<file path="src/rtl/dac_spi_tx.sv">
// dac_spi_tx: turns Q10.16 filter samples into 12-bit offset-binary codes
// and ships them to a serial DAC as 16-bit frames, MSB first.
//
// Ports:
//   clk        sole clock, rising edge
//   reset      asynchronous active-low reset
//   yk         signed Q10.16 filter sample (27 bits)
//   resulisto  sample-valid; each 0->1 transition accepts yk
//   sclk       DAC serial clock (idles high)
//   sync_n     DAC frame select, active-low
//   sdata      DAC serial data, changes with sclk rising
//   busy       frame in progress or sample pending
//   overrun    sticky: a pending sample was replaced before it was sent
module dac_spi_tx #(
    parameter int CLK_DIV = 2
) (
    input  logic        clk,
    input  logic        reset,
    input  logic [26:0] yk,
    input  logic        resulisto,
    output logic        sclk,
    output logic        sync_n,
    output logic        sdata,
    output logic        busy,
    output logic        overrun
);

    localparam int CW = $clog2(2 * CLK_DIV + 1);
    localparam logic [CW-1:0] HALF_END = CW'(CLK_DIV - 1);
    localparam logic [CW-1:0] GAP_END  = CW'(2 * CLK_DIV - 1);

    typedef enum logic [1:0] {
        IDLE,
        SHIFT,
        GAP
    } state_t;

    state_t         state_q, state_d;
    logic [CW-1:0]  cnt_q, cnt_d;
    logic [4:0]     half_q, half_d;
    logic [15:0]    sr_q, sr_d;
    logic           sclk_q, sclk_d;
    logic           sync_q, sync_d;
    logic           pend_q, pend_d;
    logic [11:0]    pcode_q, pcode_d;
    logic           ovr_q, ovr_d;
    logic           prev_q;

    logic               accept;
    logic signed [26:0] shifted;
    logic [11:0]        code;
    logic               start;
    logic               store;
    logic [11:0]        start_code;

    assign accept  = resulisto & ~prev_q;
    assign shifted = $signed(yk) >>> 5;

    // Saturate to 12-bit signed, then add 2048 (same as flipping the MSB).
    always_comb begin
        if (shifted > 27'sd2047) begin
            code = 12'hFFF;
        end else if (shifted < -27'sd2048) begin
            code = 12'h000;
        end else begin
            code = {~shifted[11], shifted[10:0]};
        end
    end

    always_comb begin
        state_d    = state_q;
        cnt_d      = cnt_q;
        half_d     = half_q;
        sr_d       = sr_q;
        sclk_d     = sclk_q;
        sync_d     = sync_q;
        pend_d     = pend_q;
        pcode_d    = pcode_q;
        ovr_d      = ovr_q;
        start      = 1'b0;
        store      = 1'b0;
        start_code = code;

        unique case (state_q)
            IDLE: begin
                start = accept;
            end
            SHIFT: begin
                store = accept;
                if (cnt_q == HALF_END) begin
                    cnt_d = '0;
                    if (half_q == 5'd31) begin
                        state_d = GAP;
                        sync_d  = 1'b1;
                        sclk_d  = 1'b1;
                        sr_d    = '0;
                    end else begin
                        half_d = half_q + 5'd1;
                        sclk_d = ~sclk_q;
                        // next bit appears with sclk rising
                        if (!sclk_q) begin
                            sr_d = {sr_q[14:0], 1'b0};
                        end
                    end
                end else begin
                    cnt_d = cnt_q + 1'b1;
                end
            end
            GAP: begin
                // A queued frame keeps sync_n high for two half-periods,
                // giving 34 half-periods frame to frame; with nothing
                // queued the gap ends after one half-period.
                if (cnt_q == HALF_END && !pend_q) begin
                    if (accept) begin
                        start = 1'b1;
                    end else begin
                        state_d = IDLE;
                    end
                end else if (cnt_q == GAP_END) begin
                    start  = 1'b1;
                    pend_d = 1'b0;
                    if (accept) begin
                        ovr_d = 1'b1;
                    end else begin
                        start_code = pcode_q;
                    end
                end else begin
                    cnt_d = cnt_q + 1'b1;
                    store = accept;
                end
            end
            default: begin
                state_d = IDLE;
            end
        endcase

        if (store) begin
            pend_d  = 1'b1;
            pcode_d = code;
            if (pend_q) begin
                ovr_d = 1'b1;
            end
        end

        if (start) begin
            state_d = SHIFT;
            cnt_d   = '0;
            half_d  = '0;
            sr_d    = {4'b0000, start_code};
            sclk_d  = 1'b1;
            sync_d  = 1'b0;
        end
    end

    always_ff @(posedge clk or negedge reset) begin
        if (!reset) begin
            state_q <= IDLE;
            cnt_q   <= '0;
            half_q  <= '0;
            sr_q    <= '0;
            sclk_q  <= 1'b1;
            sync_q  <= 1'b1;
            pend_q  <= 1'b0;
            pcode_q <= '0;
            ovr_q   <= 1'b0;
            prev_q  <= 1'b0;
        end else begin
            state_q <= state_d;
            cnt_q   <= cnt_d;
            half_q  <= half_d;
            sr_q    <= sr_d;
            sclk_q  <= sclk_d;
            sync_q  <= sync_d;
            pend_q  <= pend_d;
            pcode_q <= pcode_d;
            ovr_q   <= ovr_d;
            prev_q  <= resulisto;
        end
    end

    assign sclk    = sclk_q;
    assign sync_n  = sync_q;
    assign sdata   = sr_q[15];
    assign busy    = (state_q != IDLE) | pend_q;
    assign overrun = ovr_q;

endmodule

</file>
<file path="config.mk">
export PLATFORM = ihp-sg13g2
export DESIGN_NAME = dac_spi_tx
export DESIGN_NICKNAME = d
export VERILOG_FILES = /design/src/rtl/dac_spi_tx.sv
export SDC_FILE = /design/constraint.sdc
export NUM_CORES = 1
export LEC_CHECK = 0
export ABC_AREA = 0
export BUFFER_PORTS_ARGS = -buffer_cell sg13g2_buf_4
export CORE_UTILIZATION = 60
export CTS_BUF_LIST = sg13g2_buf_16
export DETAILED_ROUTE_END_ITERATION = 7
export GPL_TIMING_DRIVEN = 0
export PLACE_DENSITY_LB_ADDON = 0.12
export SYNTH_ARGS = -nofsm -noshare
export SYNTH_HDL_FRONTEND = slang
export SYNTH_SLANG_ARGS = --single-unit
</file>
<file path="constraint.sdc">
create_clock -name clk -period 2.85 [get_ports clk]
set_input_delay 0.285 -clock clk [delete_from_list [all_inputs] [get_ports clk]]
set_output_delay 0.285 -clock clk [all_outputs]
set_load 0.02 [all_outputs]
</file>
<file path="ihp-sg13g2_excerpts/config.mk">
# Some lines of ihp-sg13g2/config.mk
# The design's config.mk overrides what is set with ?=.
export DONT_USE_CELLS += \
sg13g2_lgcp_1 \
sg13g2_sighold \
sg13g2_slgcp_1 \
sg13g2_dfrbp_2
export CORE_MARGIN ?= 17.5
export PLACE_DENSITY ?= 0.65
export MIN_ROUTING_LAYER    ?= Metal2
export MAX_ROUTING_LAYER    ?= Metal5
</file>
<file path="ihp-sg13g2_excerpts/tech.lef">
# Some lines of ihp-sg13g2/lef/sg13g2_tech.lef
LAYER Metal2
  TYPE ROUTING ;
  DIRECTION VERTICAL ;
  PITCH 0.48 ;
  WIDTH 0.20 ;
END Metal2
LAYER Metal3
  TYPE ROUTING ;
  DIRECTION HORIZONTAL ;
  PITCH 0.42 ;
  WIDTH 0.20 ;
END Metal3
LAYER Metal4
  TYPE ROUTING ;
  DIRECTION VERTICAL ;
  PITCH 0.48 ;
  WIDTH 0.20 ;
END Metal4
LAYER Metal5
  TYPE ROUTING ;
  DIRECTION HORIZONTAL ;
  PITCH 0.42 ;
  WIDTH 0.20 ;
END Metal5
# Some lines of ihp-sg13g2/lef/sg13g2_stdcell.lef
SITE CoreSite
  CLASS CORE ;
  SIZE 0.48 BY 3.78 ;
END CoreSite
</file>
<file path="ihp-sg13g2_excerpts/setRC.tcl">
# Some lines of ihp-sg13g2/setRC.tcl
# Resistance in kohm and capacitance in pF, per um of wire. Final timing uses extracted values instead.
set_layer_rc -layer Metal2 -resistance 2.53519E-03 -capacitance 1.69121E-04
set_layer_rc -layer Metal3 -resistance 1.54329E-03 -capacitance 1.82832E-04
set_layer_rc -layer Metal4 -resistance 6.31424E-04 -capacitance 1.66454E-04
set_layer_rc -layer Metal5 -resistance 6.84051E-04 -capacitance 8.57431E-05
set_wire_rc -signal -resistance 2.07259E-03 -capacitance 1.73072E-04
set_wire_rc -clock -resistance 2.48603E-03 -capacitance 1.44812E-04
</file>
<file path="ihp-sg13g2_excerpts/cells.lib">
/* Parts of the Liberty data used for synthesis and timing (excerpt, values as in the source). It
   holds, for a selection of cell families, the type with the most total area after synthesis (run
   1). It also covers part of the worst setup path after synthesis (run 1). Delay tables are given
   for some arcs of that path, cut to the rows and columns near its slews and loads. Where several
   tables fit an arc's edges, the slowest sets its delay; tables that set no delay on this path are
   left out. Everything else is left out. */
/* ihp-sg13g2/lib/sg13g2_stdcell_typ_1p20V_25C.lib */
library (sg13g2_stdcell_typ_1p20V_25C) {
  delay_model : table_lookup;
  capacitive_load_unit (1,pf);
  leakage_power_unit : "1pW";
  time_unit : "1ns";
  voltage_unit : "1V";
  input_threshold_pct_fall : 50;
  input_threshold_pct_rise : 50;
  nom_temperature : 25;
  nom_voltage : 1.2;
  output_threshold_pct_fall : 50;
  output_threshold_pct_rise : 50;
  slew_lower_threshold_pct_fall : 20;
  slew_lower_threshold_pct_rise : 20;
  slew_upper_threshold_pct_fall : 80;
  slew_upper_threshold_pct_rise : 80;
  operating_conditions (sg13g2_stdcell_typ_1p20V_25C) {
    process : 1;
    temperature : 25;
    voltage : 1.2;
  }
  lu_table_template (TIMING_DELAY_7x7ds1) {
    variable_1 : input_net_transition;
    variable_2 : total_output_net_capacitance;
  }
  cell (sg13g2_a21oi_1) {
    area : 9.072;
    cell_leakage_power : 114.477;
    pin (Y) {
      direction : "output";
      function : "!((A1*A2)+B1)";
      max_capacitance : 0.3;
    }
    pin (A1) {
      direction : "input";
      capacitance : 0.00301392;
      rise_capacitance : 0.00298592;
      fall_capacitance : 0.00304192;
    }
    pin (A2) {
      direction : "input";
      capacitance : 0.00304949;
      rise_capacitance : 0.00309582;
      fall_capacitance : 0.00300316;
    }
    pin (B1) {
      direction : "input";
      capacitance : 0.00287829;
      rise_capacitance : 0.0029488;
      fall_capacitance : 0.00280779;
    }
  }
  cell (sg13g2_a22oi_1) {
    area : 10.8486;
    pin (Y) {
      direction : "output";
      function : "!((A1*A2)+(B1*B2))";
      max_capacitance : 0.3;
      timing () {
        related_pin : "B1";
        timing_sense : negative_unate;
        timing_type : combinational;
        when : "(A1 * !A2)";
        cell_rise (TIMING_DELAY_7x7ds1) {
          index_1 ("0.0186, 0.0966");
          index_2 ("0.001, 0.0234, 0.039");
          values ( \
            "0.0570122, 0.189285, 0.279486", \
            "0.0875936, 0.225227, 0.315707" \
          );
        }
      }
    }
    pin (A1) {
      direction : "input";
      capacitance : 0.00310361;
      rise_capacitance : 0.00308057;
      fall_capacitance : 0.00312665;
    }
    pin (A2) {
      direction : "input";
      capacitance : 0.00309569;
      rise_capacitance : 0.00314706;
      fall_capacitance : 0.00304433;
    }
    pin (B1) {
      direction : "input";
      capacitance : 0.00303787;
      rise_capacitance : 0.00317505;
      fall_capacitance : 0.0029007;
    }
    pin (B2) {
      direction : "input";
      capacitance : 0.00301539;
      rise_capacitance : 0.00307879;
      fall_capacitance : 0.002952;
    }
  }
  cell (sg13g2_buf_2) {
    area : 9.072;
    pin (X) {
      direction : "output";
      function : "A";
      max_capacitance : 0.6;
      timing () {
        related_pin : "A";
        timing_sense : positive_unate;
        timing_type : combinational;
        cell_rise (TIMING_DELAY_7x7ds1) {
          index_1 ("0.0186, 0.0966");
          index_2 ("0.001, 0.0468");
          values ( \
            "0.0560683, 0.126202", \
            "0.0935084, 0.164723" \
          );
        }
        cell_fall (TIMING_DELAY_7x7ds1) {
          index_1 ("0.0186, 0.0966");
          index_2 ("0.001, 0.0468, 0.078");
          values ( \
            "0.0610477, 0.122568, 0.157706", \
            "0.0973287, 0.160149, 0.195372" \
          );
        }
      }
    }
    pin (A) {
      direction : "input";
      capacitance : 0.00261926;
      rise_capacitance : 0.002663;
      fall_capacitance : 0.00257552;
    }
  }
  cell (sg13g2_buf_8) {
    area : 23.5872;
    pin (X) {
      direction : "output";
      function : "A";
      max_capacitance : 2.4;
      timing () {
        related_pin : "A";
        timing_sense : positive_unate;
        timing_type : combinational;
        cell_rise (TIMING_DELAY_7x7ds1) {
          index_1 ("0.0186, 0.0966");
          index_2 ("0.001, 0.1872");
          values ( \
            "0.0558704, 0.128711", \
            "0.0936785, 0.167695" \
          );
        }
      }
    }
    pin (A) {
      direction : "input";
      capacitance : 0.00856578;
      rise_capacitance : 0.00870885;
      fall_capacitance : 0.00842272;
    }
  }
  cell (sg13g2_dfrbpq_1) {
    area : 48.9888;
    cell_leakage_power : 510.516;
    pin (Q) {
      direction : "output";
      function : "IQ";
      max_capacitance : 0.3;
    }
    pin (CLK) {
      direction : "input";
      capacitance : 0.00276968;
      rise_capacitance : 0.00296935;
      fall_capacitance : 0.00253673;
    }
    pin (D) {
      direction : "input";
      capacitance : 0.00141962;
      rise_capacitance : 0.00140953;
      fall_capacitance : 0.00142972;
    }
    pin (RESET_B) {
      direction : "input";
      capacitance : 0.00508666;
      rise_capacitance : 0.00509659;
      fall_capacitance : 0.00507838;
    }
    ff (IQ,IQN) {
      clear : "RESET_B'";
      clocked_on : "CLK";
      next_state : "D";
    }
  }
  cell (sg13g2_mux2_1) {
    area : 18.144;
    pin (X) {
      direction : "output";
      function : "(!S*A0)+(S*A1)";
      max_capacitance : 0.3;
      timing () {
        related_pin : "S";
        timing_sense : negative_unate;
        timing_type : combinational;
        when : "(A0 * !A1)";
        cell_fall (TIMING_DELAY_7x7ds1) {
          index_1 ("0.0186, 0.0966");
          index_2 ("0.001, 0.0234");
          values ( \
            "0.138607, 0.204684", \
            "0.171992, 0.237997" \
          );
        }
      }
    }
    pin (A0) {
      direction : "input";
      capacitance : 0.00278055;
      rise_capacitance : 0.00282301;
      fall_capacitance : 0.00273808;
    }
    pin (A1) {
      direction : "input";
      capacitance : 0.00288461;
      rise_capacitance : 0.0029269;
      fall_capacitance : 0.00284232;
    }
    pin (S) {
      direction : "input";
      capacitance : 0.00505031;
      rise_capacitance : 0.00509659;
      fall_capacitance : 0.00500403;
    }
  }
  cell (sg13g2_nand2b_2) {
    area : 14.5152;
    pin (Y) {
      direction : "output";
      function : "!(!A_N*B)";
      max_capacitance : 0.6;
      timing () {
        related_pin : "B";
        timing_sense : negative_unate;
        timing_type : combinational;
        cell_fall (TIMING_DELAY_7x7ds1) {
          index_1 ("0.0186, 0.0966");
          index_2 ("0.001, 0.0468");
          values ( \
            "0.0274965, 0.129096", \
            "0.0485484, 0.170376" \
          );
        }
      }
    }
    pin (A_N) {
      direction : "input";
      capacitance : 0.00219968;
      rise_capacitance : 0.00223209;
      fall_capacitance : 0.00216728;
    }
    pin (B) {
      direction : "input";
      capacitance : 0.00561566;
      rise_capacitance : 0.00570838;
      fall_capacitance : 0.00552294;
    }
  }
  cell (sg13g2_nand3_1) {
    area : 9.072;
    cell_leakage_power : 87.1848;
    pin (Y) {
      direction : "output";
      function : "!(A*B*C)";
      max_capacitance : 0.3;
    }
    pin (A) {
      direction : "input";
      capacitance : 0.00287977;
      rise_capacitance : 0.00291574;
      fall_capacitance : 0.0028438;
    }
    pin (B) {
      direction : "input";
      capacitance : 0.00300949;
      rise_capacitance : 0.00311491;
      fall_capacitance : 0.00290407;
    }
    pin (C) {
      direction : "input";
      capacitance : 0.00297917;
      rise_capacitance : 0.00310025;
      fall_capacitance : 0.00285809;
    }
  }
  cell (sg13g2_nor2_1) {
    area : 7.2576;
    pin (Y) {
      direction : "output";
      function : "!(A+B)";
      max_capacitance : 0.3;
      timing () {
        related_pin : "B";
        timing_sense : negative_unate;
        timing_type : combinational;
        cell_rise (TIMING_DELAY_7x7ds1) {
          index_1 ("0.0186, 0.0966");
          index_2 ("0.001, 0.0234");
          values ( \
            "0.0354437, 0.167884", \
            "0.0583183, 0.203188" \
          );
        }
      }
    }
    pin (A) {
      direction : "input";
      capacitance : 0.00304068;
      rise_capacitance : 0.00301218;
      fall_capacitance : 0.00306918;
    }
    pin (B) {
      direction : "input";
      capacitance : 0.00291906;
      rise_capacitance : 0.00299277;
      fall_capacitance : 0.00284534;
    }
  }
  cell (sg13g2_o21ai_1) {
    area : 9.072;
    cell_leakage_power : 126.64;
    pin (Y) {
      direction : "output";
      function : "!((A1+A2)*B1)";
      max_capacitance : 0.3;
    }
    pin (A1) {
      direction : "input";
      capacitance : 0.00337155;
      rise_capacitance : 0.00346418;
      fall_capacitance : 0.00327892;
    }
    pin (A2) {
      direction : "input";
      capacitance : 0.0033406;
      rise_capacitance : 0.00352754;
      fall_capacitance : 0.00315366;
    }
    pin (B1) {
      direction : "input";
      capacitance : 0.00320963;
      rise_capacitance : 0.00329962;
      fall_capacitance : 0.00311964;
    }
  }
}
</file>
Use of the excerpt's cells after synthesis (run 1):

Cells by type
* dfrbpq_1: number 43, area of all instances 2106.5 µm²
* o21ai_1: number 43, area of all instances 390.1 µm²
* nand3_1: number 28, area of all instances 254.0 µm²
* a21oi_1: number 21, area of all instances 190.5 µm²
* nor2_1: number 16, area of all instances 116.1 µm²
* buf_8: number 2, area of all instances 47.2 µm²
* nand2b_2: number 2, area of all instances 29.0 µm²
* buf_2: number 2, area of all instances 18.1 µm²
* mux2_1: number 1, area of all instances 18.1 µm²
* a22oi_1: number 1, area of all instances 10.8 µm²
* other types (16): number 115, area of all instances 967.1 µm²
* all cells: number 274, area of all instances 4147.7 µm²

Worst setup path after synthesis (run 1), arc by arc:

OpenSTA, ideal clock, no wires.

* kind: input -> register
* arrival at the input port: 0.2850 ns

Arc by arc
* nand2b_2: arc B -> Y, edges rise -> fall, input slew 0.0000 ns, output load 0.0167 pF, cell delay 0.0557 ns, arrival at the output 0.3407 ns
* nor2_1: arc B -> Y, edges fall -> rise, input slew 0.0640 ns, output load 0.0122 pF, cell delay 0.1189 ns, arrival at the output 0.4595 ns
* a221oi_1: arc B2 -> Y, edges rise -> fall, input slew 0.1231 ns, output load 0.0026 pF, cell delay 0.0945 ns, arrival at the output 0.5540 ns
* buf_2: arc A -> X, edges fall -> fall, input slew 0.0726 ns, output load 0.0167 pF, cell delay 0.1076 ns, arrival at the output 0.6616 ns
* a22oi_1: arc B1 -> Y, edges fall -> rise, input slew 0.0399 ns, output load 0.0027 pF, cell delay 0.0753 ns, arrival at the output 0.7369 ns
* buf_2: arc A -> X, edges rise -> rise, input slew 0.0674 ns, output load 0.0310 pF, cell delay 0.1259 ns, arrival at the output 0.8628 ns
* buf_8: arc A -> X, edges rise -> rise, input slew 0.0744 ns, output load 0.0321 pF, cell delay 0.0952 ns, arrival at the output 0.9580 ns
* mux2_1: arc S -> X, edges rise -> fall, input slew 0.0318 ns, output load 0.0014 pF, cell delay 0.1455 ns, arrival at the output 1.1036 ns

* arrival time: 1.1036 ns
* data required time: 2.7280 ns
* setup slack: 1.6245 ns

==> results of run 1 <==
cells in the final DEF (no fill, tap or decap), drive strengths merged:
| cell | n |
|---|---|
| or2 | 1 |
| and3 | 2 |
| nand2b | 19 |
| mux2 | 1 |
| buf | 67 |
| a221oi | 1 |
| nand2 | 25 |
| nand4 | 4 |
| nand3 | 28 |
| nand3b | 3 |
| nor2b | 3 |
| a21oi | 21 |
| o21ai | 43 |
| dfrbpq | 43 |
| and2 | 14 |
| nor4 | 4 |
| a21o | 5 |
| inv | 27 |
| nor2 | 17 |
| nor3 | 4 |
| a22oi | 1 |
| xnor2 | 1 |
per-stage QoR:
step | std cells | util (%) | setup slack [ns]
2_1_floorplan | 274 | - | 1.624
3_5_place_dp | 320 | 71.59 | 1.216
6_report | 334 | 78.24 | 1.221
3_3_place_gp | 303 | 69.71 | 1.408
4_1_cts | 334 | 78.24 | 1.232
5_1_grt | 334 | 78.24 | 1.042
worst max-delay path: stages (launching register included):
cell and delay, ns:
dfrbpq_1 0.24, nand3b_1 0.19, nor2_2 0.17, a221oi_1 0.07, buf_2 0.13, a22oi_1 0.09
buf_2 0.15, buf_8 0.10, buf_1 0.17, mux2_1 0.20
flip-flops by register name, indices dropped and copies added (netlist names):
register	flops
sr_q	16
pcode_q	12
half_q	5
cnt_q	3
state_q	2
overrun	1
pend_q	1
prev_q	1
sclk	1
sync_n	1
kinds of logic after synthesis:
kind of cell           Yosys count
AO/OA/AOI/OAI                   71
XOR/XNOR                         1
buffers and inverters           34
AND/OR/NAND/NOR                124
flip-flops                      43
multiplexers                     1
layer usage:
metal / up-vias / part of all wire, %
Metal1: 1085 / -
Metal2: 969 / 51
Metal3: 66 / 45
Metal4: 0 / 3.8
Metal5: - / 0
power by group:
part / internal [µW] / total [µW] / switching (µW)
combinational: 28.0 / 61.7 / 33.7
clock: 463 / 652 / 188
sequential: 829 / 835 / 6.59
total: 1320 / 1550 / 229
worst max-delay path by stage:
stage | from | end | slack (ns) | cells past startpoint
floorplan | resulisto | sr_q[11] | 1.62 | 8
global placement | resulisto | sr_q[11] | 1.41 | 9
detailed placement | resulisto | sr_q[11] | 1.22 | 10
CTS | cnt_q[0] | sr_q[11] | 1.23 | 9
global route | cnt_q[0] | sr_q[10] | 1.04 | 10
finish | cnt_q[0] | sr_q[11] | 1.22 | 9
layout make-up:
type	instances	area [µm²]
Clock inverter	5	27.22
Fill cell	287	1426
Sequential cell	43	2107
Timing Repair Buffer	46	544.3
Buffer	12	123.4
Clock buffer	9	408.2
Multi-Input combinational cell	197	1798
Inverter	22	119.8
==> flow_summary.toml, run 1 <==
[detailed_routing]
wl_per_cell_um = 24.23
wl_metal4_um = 304
wl_metal2_mm = 4.154
vias = 2120
dr.pass1.iters = 4
routed-wl-metal3_mm = 3.633
drt-total-wl_mm = 8.093
ant_nets = 0
drc = 0
via_per_inst = 6.347
drt_iter0_markers = 152

[die]
core_area_mm2 = 0.006554
die_h_um = 118.1
ios = 35
start_util_pct = 63.29
taps = 0
die_area_mm2 = 0.01396
die_x_um = 118.1
rows = 21

[place]
post-dp-hpwl_mm = 6.171
io_buffers = 29
post_dp_cell_area_mm2 = 0.004692
gp_congestion = 0.5504

[timing]
rsz0062_at_grt = "false"
slew_headroom_pct = 87.20
min_period_ns = 1.629
fmax_ghz = 0.6138
hold_slack_ns = 0.2188
fanout_violations = 0
hold_violations = 0
worst_pin_slew_ns = 0.3209
setup_tns_ns = 0
period_share_pct = 57.16
finalClockSkew_ns = 0.001825
slew_violations = 0
finalSetupViolations = 0

[worst_setup_path]
crit_path_end_kind = "register"
r2r_cells = 9
r2r_slack_ns = 1.22
worstSetupPathType = "reg2reg"
cp.arrival_ns = 1.67
required_ns = 2.89
timing.rr.end = "sr_q[11]"
critPathMaxFanout = 8
timing.rr.start = "cnt_q[0]"
start_kind = "register"

[final_layout]
final_area_mm2 = 0.005127
antenna_cells = 0
num-nets-final = 361
drive_above_1_share_pct = 13.47
area_growth_pct = 23.62

[synth]
netlist_area_mm2 = 0.004148
synth_compound_area_share_pct = 16.14
syn_area_per_cell_um2 = 15.14
synth_top_cell_by_area = "dfrbpq_1"
ys_top_cells_by_area = "dfrbpq_1 51%, o21ai_1 9.4%, nand3_1 6.1%"
ys_top_cells_by_count = "43 x dfrbpq_1, 43 x o21ai_1, 28 x nand3_1"
synth_top_area_share_pct = 50.79
syn_inst = 274
synth_xor_area_share_pct = 0.3500
synth-simple-area-share_pct = 26.42
synth_seq_cells = 43
yosysSeqAreaShare_pct = 50.79
syn-num-nets = 304
ys.flop_type = "dfrbpq_1"
yosysWarningCount = 1
synth_comb_area_leader = "simple AND/OR/NAND/NOR gates"
synth.area.mux_share_pct = 0.4374
synth.distinct_cells = 26

[min_path]
worstHoldStart = "resulisto"
hold_depth = 1
hold_end = "prev_q"
hold_path.class = "in2reg"

[grt]
grt_pass1_vias = 2222
grt_first_pass_wirelength_mm = 13.18
grt_max_degree = 9
grt_use_total_pct = 8.395
grt-ovfl-total = 0
grt_use_metal2_pct = 21.33
antenna_found_initial = 0
metal3_usage_pct = 13.27
grt-busiest-layer = "Metal2"
use_metal4_pct = 0

[clock_tree]
cts_sinks = 43
htreeDepth = 3
cts_made_buffers = 9
cts_tree = "done"
path_clk_slew_ns = 0.02
cts_root_buf = "buf_16"
clock_path_buffers = 2
hold_buffers = 0
clock_latency_ns = 0.16
post_cts_resized = 0
cts_setup_buffers = 0

[job]
cap_violations = 0

[run_status]
status = "completed"

[pwr]
powerDensity_mw_per_mm2 = 302.1
power_uw = 1549
p_leak_uw = 0.1266
vdd_ir_drop_max_uv = 2018
Note: power is estimated with default switching activity, not from simulation.
==> run 2, diff against run 1 <==
- CORE_UTILIZATION: 60 -> 57
- clock period: 2.85 -> 1.59 ns (I/O delays scaled with it)
==> run 2 against run 1 <==
Net effect:
- sequential cell count did not move
- non-clock buffer count rose by 13
- clock skew rose by 0.0018 ns
- setup slack got worse by 1.2 ns
- sequential power rose by 80%
- utilization fell by 3.8 points
- cell count rose by 3.9%
- worst hold slack got worse by 0.12 ns
- clock power rose by 79%
- critical path depth fell by 1
- sequential share of layout area fell by 0.99 points
==> flow_summary.toml, run 2 (synthesis gave the netlist of run 1 again) <==
[final_layout]
largest_reg_flops = 16
final_common_cell = "o21ai_1"
regArea_mm2 = 0.002108
final_util_pct = 74.42
drive_above_1_share_pct = 15.27
multi_input_area_mm2 = 0.001820
final_cell_mix = "43 x o21ai_1, 42 x dfrbpq_1, 34 x buf_1"
top_register = "sr_q"
num-nets-final = 374
reg.largest.list = "sr_q: 16 flops, pcode_q: 12 flops, half_q: 5 flops"
fill_cells = 318
area_growth_pct = 26.77
antenna_cells = 0

[clock_tree]
clock_path_buffers = 2
cts_root_buf = "buf_16"
htreeDepth = 3
cts_tree = "done"
cts_made_buffers = 9
cts_sinks = 43
clock_latency_ns = 0.16
path_clk_slew_ns = 0.02

[worst_setup_path]
crit_path_end_kind = "register"
critPathMaxFanout = 7
cp.arrival_ns = 1.57
start_kind = "register"
required_ns = 1.63
worstSetupPathType = "reg2reg"

[grt]
antenna_found_initial = 0
grt_first_pass_wirelength_mm = 12.94
grt_use_total_pct = 8.076
grt_max_degree = 9
grt_pass1_vias = 2138
grt-ovfl-total = 0

[place]
gp_congestion = 0.5347
post-dp-hpwl_mm = 6.028
io_buffers = 29

[timing]
hold_slack_ns = 0.09693
slew_headroom_pct = 86.13
fmax_ghz = 0.6530
worst_pin_slew_ns = 0.3479
finalClockSkew_ns = 0.003650
rsz0062_at_grt = "true"
hold_violations = 0
fanout_violations = 0
min_period_ns = 1.531
slew_violations = 0
finalSetupViolations = 0
period_share_pct = 96.31

[die]
die_x_um = 120.3
start_util_pct = 58.71
die_area_mm2 = 0.01447
ios = 35
rows = 22
taps = 0
core_area_mm2 = 0.007065
die_h_um = 120.3

[detailed_routing]
dr.pass1.iters = 4
vias = 2154
via_per_inst = 6.207
drt_iter0_markers = 81
ant_nets = 0
wl_per_cell_um = 23.58
drt-total-wl_mm = 8.182
drc = 0

[pwr]
p_leak_uw = 0.1519
vdd_ir_drop_max_uv = 3006
powerDensity_mw_per_mm2 = 528.3

[job]
cap_violations = 0

[min_path]
hold_path.class = "in2reg"

[run_status]
status = "completed"
## run 2: power breakdown
group          total, µW  switching, µW  internal (µW)
clock network       1170            339            831
registers           1500           11.2           1490
logic                112           60.9           50.6
## run 2: worst paths after layout
path,to,from,slack [ns],cells past startpoint
min,prev_q,resulisto,0.1,1
min in group asynchronous,pcode_q[9],reset,0.33,2
max reg2reg,cnt_q[1],state_q[0],0.06,8
max in group asynchronous,cnt_q[1],reset,0.92,3
max,cnt_q[1],state_q[0],0.06,8
min reg2reg,pcode_q[2],pcode_q[2],0.28,2
## run 2: repair_timing
| action | CTS | global route |
|---|---|---|
| setup endpoints to repair | 3 | 18 |
| setup buffers | 0 | 14 |
| hold buffers | 0 | 0 |
| resized for setup | 1 | 7 |
| pin swaps | 1 | 5 |
## run 2: critical path: stages (launching register included)
cell and delay [ns]:
dfrbpq_1 0.26, nand2b_1 0.13, nor2_2 0.08, buf_1 0.10
buf_1 0.08, a21oi_1 0.28, nand3_1 0.25, and3_1 0.14
a21o_1 0.10
## run 2: per-layer routing
metal   global-route usage [%]  part of all wire (%)  up-vias  routed length, µm
Metal1                       -                     -     1109                  -
Metal2                   20.39                    52      990               4228
Metal3                   12.80                    44       55               3596
Metal4                       0                   4.4        0                357
Metal5                       0                     0        -                  0
## run 2: cell type report
class / instances / share of cell area, %
sequential: 43 / 40.10
clock buffer: 9 / 7.764
multi-input combinational: 197 / 34.61
timing repair buffer: 60 / 12.42
inverter: 22 / 2.277
clock inverter: 5 / 0.5176
buffer: 11 / 2.312
## run 2: stage by stage
stage	cell area, µm²	worst slack [ns]	cells	TNS [ns]	total power (µW)
4_1_cts	5129	0.001479	334	0	2786
3_3_place_gp	4569	0.1991	303	0	1602
6_report	5258	0.05862	347	0	2778
5_1_grt	5258	-0.06028	347	-0.2385	2847
2_1_floorplan	4148	0.3675	274	0	1544
3_5_place_dp	4692	-0.007994	320	-0.007994	1615
==> run 3, diff against run 2 <==
- CAP_MARGIN: default -> 20
- HOLD_SLACK_MARGIN: default -> 0.12
==> run 3 against run 2 <==
Net effect:
- cell area up 0.31%
- fmax is 0.46% lower
- total power grew 0.14%
- global-route usage about the same
- first-iteration DRC count is 4.9% higher
- sequential share of layout area fell by 0.12 points
- worst hold slack improved by 0.081 ns
- critical path type unchanged
- critical endpoint unchanged
- highest routed layer unchanged
==> flow_summary.toml, run 3 (synthesis gave the netlist of run 1 again) <==
[run_status]
status = "completed"

[detailed_routing]
vias = 2167
drt_iter0_markers = 85
ant_nets = 0
drt-total-wl_mm = 8.202
drc = 0
via_per_inst = 6.227
wl_per_cell_um = 23.57
dr.pass1.iters = 4

[pwr]
p_sw_uw = 413.4
p_leak_uw = 0.1515
share_comb_of_total_power_pct = 4.1
power_frac_clock_pct = 42.1
p_seq_share_pct = 53.8
switching_share_pct = 14.86
vdd_ir_drop_max_uv = 2938
intPower_uw = 2368
powerDensity_mw_per_mm2 = 527.4

[min_path]
hold_path.class = "in2reg"

[die]
taps = 0
ios = 35
start_util_pct = 58.71
die_h_um = 120.3
core_area_mm2 = 0.007065
die_x_um = 120.3
rows = 22
die_area_mm2 = 0.01447

[final_layout]
drive_above_1_share_pct = 15.23
area_growth_pct = 27.17
antenna_cells = 0
reg.largest.list = "sr_q: 16 flops, pcode_q: 12 flops, half_q: 5 flops"
multi_input_area_mm2 = 0.001820
final_cell_mix = "43 x o21ai_1, 42 x dfrbpq_1, 34 x buf_1"
final_common_cell = "o21ai_1"
final_util_pct = 74.65
largest_reg_flops = 16
fill_cells = 316
num-nets-final = 375
top_register = "sr_q"
regArea_mm2 = 0.002108

[worst_setup_path]
r2r_slack_ns = 0.05
timing.rr.end = "cnt_q[1]"
worstSetupPathType = "reg2reg"
critPathMaxFanout = 7
r2r_cells = 8
timing.rr.start = "state_q[0]"
start_kind = "register"
endpoint = "cnt_q[1]"
path_common_cell = "buf_1"
cp.arrival_ns = 1.58
max_stage_delay_ns = 0.28
crit_chain = "nand2b_1, nor2_2, buf_1, buf_1, a21oi_1, nand3_1, and3_1, a21o_1"
crit_start = "state_q[0]"
crit_path_end_kind = "register"
cp_slowest_cell = "a21oi_1"
required_ns = 1.63

[clock_tree]
htreeDepth = 3
cts_made_buffers = 9
cts_sinks = 43
clock_latency_ns = 0.16
cts_root_buf = "buf_16"
cts_tree = "done"
clock_path_buffers = 2
path_clk_slew_ns = 0.02

[grt]
grt-ovfl-total = 0
antenna_found_initial = 0
grt_first_pass_wirelength_mm = 12.98
grt_max_degree = 9
grt_pass1_vias = 2142
grt_use_total_pct = 8.097

[timing]
period_share_pct = 96.76
layout_setup_ws_ns = 0.05158
fanout_violations = 0
slew_headroom_pct = 86.09
finalClockSkew_ns = 0.006564
min_period_ns = 1.538
worst_pin_slew_ns = 0.3488
finalSetupViolations = 0
fmax_ghz = 0.6500
hold_violations = 0
rsz0062_at_grt = "true"
slew_violations = 0

[job]
cap_violations = 0

[place]
gp_congestion = 0.5347
dp_slack_ns = -0.007994
io_buffers = 29
post-dp-hpwl_mm = 6.028
[run 3: metal layers]
layer,vias up,routed length [µm],GRT usage [%]
Metal1,1111,-,-
Metal2,991,4151,20.46
Metal3,65,3663,12.82
Metal4,0,387,0
Metal5,-,0,0
[run 3: stage by stage]
step / TNS [ns] / total power, µW / hold WS, ns / cell area, µm² / instances
floorplan: 0 / 1544 / 0.1912 / 4148 / 274
global placement: 0 / 1602 / 0.2578 / 4569 / 303
detailed placement: -0.007994 / 1615 / 0.2582 / 4692 / 320
CTS: 0 / 2788 / 0.1647 / 5146 / 335
global route: -0.2385 / 2849 / 0.1717 / 5274 / 348
finish: 0 / 2782 / 0.1778 / 5274 / 348
[run 3: cell type report]
type / count / area share (%)
buffer: 11 / 2.305
clock buffer: 9 / 7.740
clock inverter: 5 / 0.5160
inverter: 22 / 2.270
multi-input combinational: 197 / 34.50
sequential: 43 / 39.97
timing repair buffer: 61 / 12.69
[run 3: how the worst min path moves through the flow]
stage	slack (ns)	cells after the start	from	to
after global placement	0.26	1	resulisto	prev_q
after CTS	0.16	2	yk[26]	pcode_q[11]
after floorplan	0.19	0	resulisto	prev_q
final	0.18	2	yk[26]	pcode_q[11]
after detailed placement	0.26	1	resulisto	prev_q
after global routing	0.17	2	yk[26]	pcode_q[11]
[run 3: worst max-delay path: cells and delay by family (launching register included)]
kind	cells	cell delay, ns
AND/OR/NAND/NOR	4	0.60
flip-flops	1	0.26
AO/OA/AOI/OAI	2	0.38
buffers and inverters	2	0.18
[run 3: power groups by stage]
stage / Combinational, µW / Sequential [µW] / Clock, µW
finish: 113 / 1500 / 1170
global route: 124 / 1500 / 1230
CTS: 111 / 1500 / 1180
detailed placement: 109 / 1510 / 0
global placement: 97.4 / 1500 / 0
floorplan: 40.1 / 1500 / 0
[run 3: what timing repair did]
item                                    4_1_cts  5_1_grt
gates resized for setup                       1        7
endpoints found under the hold margin         1        0
hold buffers                                  1        0
setup buffers                                 0       14
endpoints found under the setup margin        3       18
pin swaps                                     1        5
